$ cat src/rtl/grant_pkg.sv
// rtl/grant_pkg.sv - shared defaults, channel constants and grant classification type
package grant_pkg;

    localparam int NUM_CH_DEF = 3;
    localparam int IDX_W_DEF  = 2;

    localparam logic [IDX_W_DEF-1:0] CH0 = 2'd0;
    localparam logic [IDX_W_DEF-1:0] CH1 = 2'd1;
    localparam logic [IDX_W_DEF-1:0] CH2 = 2'd2;

    typedef enum logic [1:0] {
        GR_NONE   = 2'd0,
        GR_ONEHOT = 2'd1,
        GR_MULTI  = 2'd2
    } grant_class_e;

endpackage

$ cat src/rtl/onehot_to_idx.sv
// rtl/onehot_to_idx.sv - combinational one-hot grant to binary index decoder with classification
module onehot_to_idx
    import grant_pkg::*;
#(
    parameter int NUM_CH = NUM_CH_DEF,
    parameter int IDX_W  = IDX_W_DEF
) (
    input  logic [NUM_CH-1:0] i_grant,
    output logic [IDX_W-1:0]  o_idx,
    output grant_class_e      o_cls
);

    logic [3:0] w_ones;

    // Count set bits and report the highest set bit's index; for a legal
    // one-hot vector that is simply the granted channel.
    always_comb begin
        w_ones = '0;
        o_idx  = '0;
        for (int i = 0; i < NUM_CH; i++) begin
            if (i_grant[i]) begin
                w_ones = w_ones + 4'd1;
                o_idx  = IDX_W'(i);
            end
        end
        if (w_ones == 4'd0) begin
            o_cls = GR_NONE;
        end else if (w_ones == 4'd1) begin
            o_cls = GR_ONEHOT;
        end else begin
            o_cls = GR_MULTI;
        end
    end

endmodule

$ cat src/rtl/grant_decoder_fifo.sv
// rtl/grant_decoder_fifo.sv - grant vector decoder with index FIFO, saturating counters and multi-hot error
module grant_decoder_fifo
    import grant_pkg::*;
#(
    parameter int NUM_CH = NUM_CH_DEF,
    parameter int IDX_W  = IDX_W_DEF,
    parameter int DEPTH  = 2,
    parameter int CNT_W  = 8
) (
    input  logic              clk,
    input  logic              rst,
    input  logic [NUM_CH-1:0] grant_in,
    input  logic              grant_valid,
    output logic              grant_ready,
    output logic [IDX_W-1:0]  idx_out,
    output logic              idx_valid,
    input  logic              idx_ready,
    output logic              err_multi,
    input  logic              err_clr,
    input  logic [IDX_W-1:0]  cnt_sel,
    output logic [CNT_W-1:0]  cnt_out,
    input  logic              cnt_clr
);

    localparam int AW = $clog2(DEPTH);

    logic [AW:0]       r_wr_ptr;
    logic [AW:0]       r_rd_ptr;
    logic [IDX_W-1:0]  r_mem [DEPTH];
    logic [CNT_W-1:0]  r_cnt [NUM_CH];
    logic              r_err;

    logic [IDX_W-1:0]  w_idx;
    grant_class_e      w_cls;
    logic              w_full;
    logic              w_empty;
    logic              w_accept;
    logic              w_push;
    logic              w_pop;

    onehot_to_idx #(
        .NUM_CH (NUM_CH),
        .IDX_W  (IDX_W)
    ) u_dec (
        .i_grant (grant_in),
        .o_idx   (w_idx),
        .o_cls   (w_cls)
    );

    // Same address with differing wrap bits means the writer lapped the reader.
    assign w_full   = (r_wr_ptr[AW-1:0] == r_rd_ptr[AW-1:0]) && (r_wr_ptr[AW] != r_rd_ptr[AW]);
    assign w_empty  = (r_wr_ptr == r_rd_ptr);

    // Ready depends only on registered pointers, never on idx_ready.
    assign grant_ready = !w_full;
    assign w_accept    = grant_valid && grant_ready;
    assign w_push      = w_accept && (w_cls == GR_ONEHOT);
    assign idx_valid   = !w_empty;
    assign w_pop       = idx_valid && idx_ready;
    assign idx_out     = r_mem[r_rd_ptr[AW-1:0]];
    assign err_multi   = r_err;

    // FIFO storage and pointers; storage is reset so idx_out never shows X.
    always_ff @(posedge clk or posedge rst) begin
        if (rst) begin
            r_wr_ptr <= '0;
            r_rd_ptr <= '0;
            for (int i = 0; i < DEPTH; i++) begin
                r_mem[i] <= '0;
            end
        end else begin
            if (w_push) begin
                r_mem[r_wr_ptr[AW-1:0]] <= w_idx;
                r_wr_ptr                <= r_wr_ptr + (AW+1)'(1);
            end
            if (w_pop) begin
                r_rd_ptr <= r_rd_ptr + (AW+1)'(1);
            end
        end
    end

    // Per-channel saturating grant counters; clear beats a same-cycle increment.
    always_ff @(posedge clk or posedge rst) begin
        if (rst) begin
            for (int i = 0; i < NUM_CH; i++) begin
                r_cnt[i] <= '0;
            end
        end else if (cnt_clr) begin
            for (int i = 0; i < NUM_CH; i++) begin
                r_cnt[i] <= '0;
            end
        end else if (w_push) begin
            for (int i = 0; i < NUM_CH; i++) begin
                if ((w_idx == IDX_W'(i)) && (r_cnt[i] != {CNT_W{1'b1}})) begin
                    r_cnt[i] <= r_cnt[i] + CNT_W'(1);
                end
            end
        end
    end

    // Sticky multi-hot flag; a new illegal grant outranks a same-cycle clear.
    always_ff @(posedge clk or posedge rst) begin
        if (rst) begin
            r_err <= 1'b0;
        end else if (w_accept && (w_cls == GR_MULTI)) begin
            r_err <= 1'b1;
        end else if (err_clr) begin
            r_err <= 1'b0;
        end
    end

    // Counter read mux; selects beyond the channel count read as zero.
    always_comb begin
        cnt_out = '0;
        for (int i = 0; i < NUM_CH; i++) begin
            if (cnt_sel == IDX_W'(i)) begin
                cnt_out = r_cnt[i];
            end
        end
    end

endmodule

$ cat config.mk
export PLATFORM = asap7
export DESIGN_NAME = grant_decoder_fifo
export DESIGN_NICKNAME = d
export VERILOG_FILES = /design/src/rtl/grant_pkg.sv /design/src/rtl/onehot_to_idx.sv /design/src/rtl/grant_decoder_fifo.sv
export SDC_FILE = /design/constraint.sdc
export NUM_CORES = 1
export LEC_CHECK = 0
export BUFFER_PORTS_ARGS = -buffer_cell BUFx2_ASAP7_75t_R
export CORE_ASPECT_RATIO = 2
export CORE_UTILIZATION = 55
export CORNER = TC
export CTS_BUF_LIST = BUFx2_ASAP7_75t_R
export DETAILED_ROUTE_END_ITERATION = 6
export GPL_TIMING_DRIVEN = 0
export PLACE_DENSITY = 0.77
export SYNTH_ARGS = -nofsm -noshare
export SYNTH_HDL_FRONTEND = slang
export SYNTH_SLANG_ARGS = --single-unit
$ cat constraint.sdc
# times in ps, capacitances in fF
create_clock -name clk -period 420 [get_ports clk]
set_input_delay 84 -clock clk [delete_from_list [all_inputs] [get_ports clk]]
set_output_delay 84 -clock clk [all_outputs]
set_load 3 [all_outputs]
==> metrics.txt <==
clk buf depth 2; CTS tree done; post-CTS resize count 0; main combinational cell family by area after synthesis simple AND/OR/NAND/NOR gates; First-pass DRT Iterations 2; M3 wire length roughly 340 µm; Total GRT Usage 0.0794; pwr/cell area 7480 mW/mm²; final non-filler cell total 343; Avg WL per Cell roughly 1.6 µm; worst min path class in2reg; I/O Buffers 19; Num CTS Buffers 5; die area 90.1 µm²; vias in the first global route about 2000; CP endpoint kind primary output; crit-path leading delay family buffers and inverters; core box area between 50 and 60 µm²; CP startpoint kind input port; register area share after synthesis 0.416; Die Ht ~12 µm; worst-path cell chain BUFx2, INVx1, NAND2x1, OAI22x1, BUFx2; Worst-Skew Late Latency about 52 ps; WHS ~47 ps; crit-path max FO 9; CP max stage cell NAND2x1; diode count 0; clk slew on worst S/H paths a little over 30 ps; Fin. Hold Viols 0; Worst R2R Path Depth 5; post-CTS setup repair buffer count 0; R2R setup slack 108 ps; Inst Count DP 336; min Tclk post-route 347 ps; share of layout cells above drive strength 1 0.375; Simple-Gate Fraction of Synth Area 0.239; row cnt 38; Setup crit start cnt_sel[1]; worst r2r dst r_cnt[22]; clock skew approximately 4.7 ps; layout filler cell count roughly 300; hold_buf cts 0; CP Buf/Inv Count 3; FF/Latch Area about 13 µm²; H-Tree Depth 2; Initial Util 0.566; total gr overflow 0; # nets final roughly 280; Mapped Cells ~210; wire length on M2 about 160 µm; TritonCTS Sinks 33; most frequent CP cell BUFx2; Critical Path Stages 5; max-cap violation count 0; DR vias a little under 2000; M4 wire len slightly below 40 µm; Worst Path Arrival between 200 and 300 ps; die width approximately 7.2 µm; post-synthesis cell type count 31; # DRC 0; Post-Syn Area around 30 µm²; final setup fails 0; Final period util 0.827; xor/xnor share of the synthesized area 0.107; leakage power 24.2 nW; I/O pins 24; WP data required approximately 340 ps; crit path to cnt_out[4]; top sig layer M5; Max IR drop VDD between 0.004 and 0.005 V; #FFs+latches synth 33; fraction of registers with async set/reset 1.00; Avg Cell Area, Syn 0.144 µm²; post-DP HPWL approximately 430 µm; final max-slew violation count 0; Synth Warn # 1; iteration-0 DRC count of the detailed router 62; Routability Congestion approximately 0.56; Compound-Gate Fraction of Synth Area 0.176; status completed; first-pass GRT wire length 896 µm; largest net degree at the start of global routing 34; Adder-Cell Fraction of Synth Area 0.00436; Fmax achieved about 2900 MHz; worst reg2reg startpoint r_cnt[16]; Synth Flop Type DFFASRHQNx1; Detailed Route WL ~550 µm; multi-input combinational cell area between 15 and 20 µm²; Max-slew headroom 0.113; commonest non-fill, non-tap cells in the layout 33 x DFFASRHQNx1, 33 x TIEHIx1, 31 x BUFx2; RSZ-0062 raised after global routing no; Antenna Nets Post-Route 0; Sum Neg Setup Slack 0 ps; Vias/cell between 5 and 6; Worst Max-Slew Pin Slew roughly 280 ps; clock root buffer master BUFx2; Largest stage delay, worst path 64 ps; Synth-to-Final Area Change 18.3%; crit path kind in2out
synth_stat cells, types with 3 or more instances:
master	n	area (µm²)
AND2x2	24	2.10
AND3x1	9	0.787
AND4x1	6	0.612
AO21x1	11	0.962
BUFx2	6	0.437
DFFASRHQNx1	33	12.5
INVx1	25	1.09
NAND2x1	5	0.437
NOR2x1	9	0.787
OA211x2	6	0.700
OA21x2	8	0.816
OAI21x1	7	0.816
OAI22x1	9	1.31
OR2x2	3	0.262
OR3x1	3	0.262
OR4x1	6	0.612
XNOR2x2	18	2.89
kinds of logic after synthesis:
kind of cell,Yosys count
buffers and inverters,33
flip-flops,33
adder cells (fa/ha/maj),1
AND/OR/NAND/NOR,75
AO/OA/AOI/OAI,46
other,1
XOR/XNOR,20
registers in the layout, indices dropped and copies added, names as in the netlist:
name       count
r_cnt         24
r_mem          4
r_rd_ptr       2
r_wr_ptr       2
err_multi      1
area by class of cell:
class	instances	area share
plain buffers	8	0.0172
clock inverters	1	0.00164
well taps	76	0.0623
clock buffers	6	0.0123
tie cells	33	0.0406
inverters	25	0.0307
repair buffers	19	0.0389
multi-input cells	142	0.445
flip-flops and latches	33	0.351
power by group:
part | total, mW | internal, mW | switching [mW]
clock network | 0.0454 | 0.0151 | 0.0303
registers | 0.0924 | 0.0817 | 0.0107
logic | 0.128 | 0.0592 | 0.0692
stage by stage:
step / setup WS (ps) / util / cell area [µm²] / total power [mW]
global route: 66.1 / 0.669 / 35.6 / 0.276
finish: 72.7 / 0.669 / 35.6 / 0.266
CTS: 73.4 / 0.669 / 35.6 / 0.268
global placement: 77.3 / 0.660 / 35.1 / 0.222
floorplan: 107 / - / 31.5 / 0.198
detailed placement: 73.2 / 0.660 / 35.1 / 0.223
worst reg2reg max path: stages (launching register included):
cell and delay, ps:
DFFASRHQNx1 84, OR4x1 59, OR5x1 62, NAND2x2 32, OR3x1 29, AND3x2 29
worst min path at each step:
stage	from	to	slack, ps	cells after the start
after floorplan	r_mem[0]	r_mem[0]	57	1
after global placement	r_mem[0]	r_mem[0]	59	1
after detailed placement	r_mem[0]	r_mem[0]	59	1
after CTS	cnt_clr	r_cnt[7]	46	2
after global routing	cnt_clr	r_cnt[7]	46	2
final	cnt_clr	r_cnt[7]	47	2
routing by layer:
metal / GRT usage / up-vias
M1: - / 790
M2: 0.133 / 1102
M3: 0.195 / 80
M4: 0.0275 / 12
M5: 0.0243 / 0
M6: 0 / 0
M7: 0 / -
Note: power is estimated with default switching activity, not from simulation.
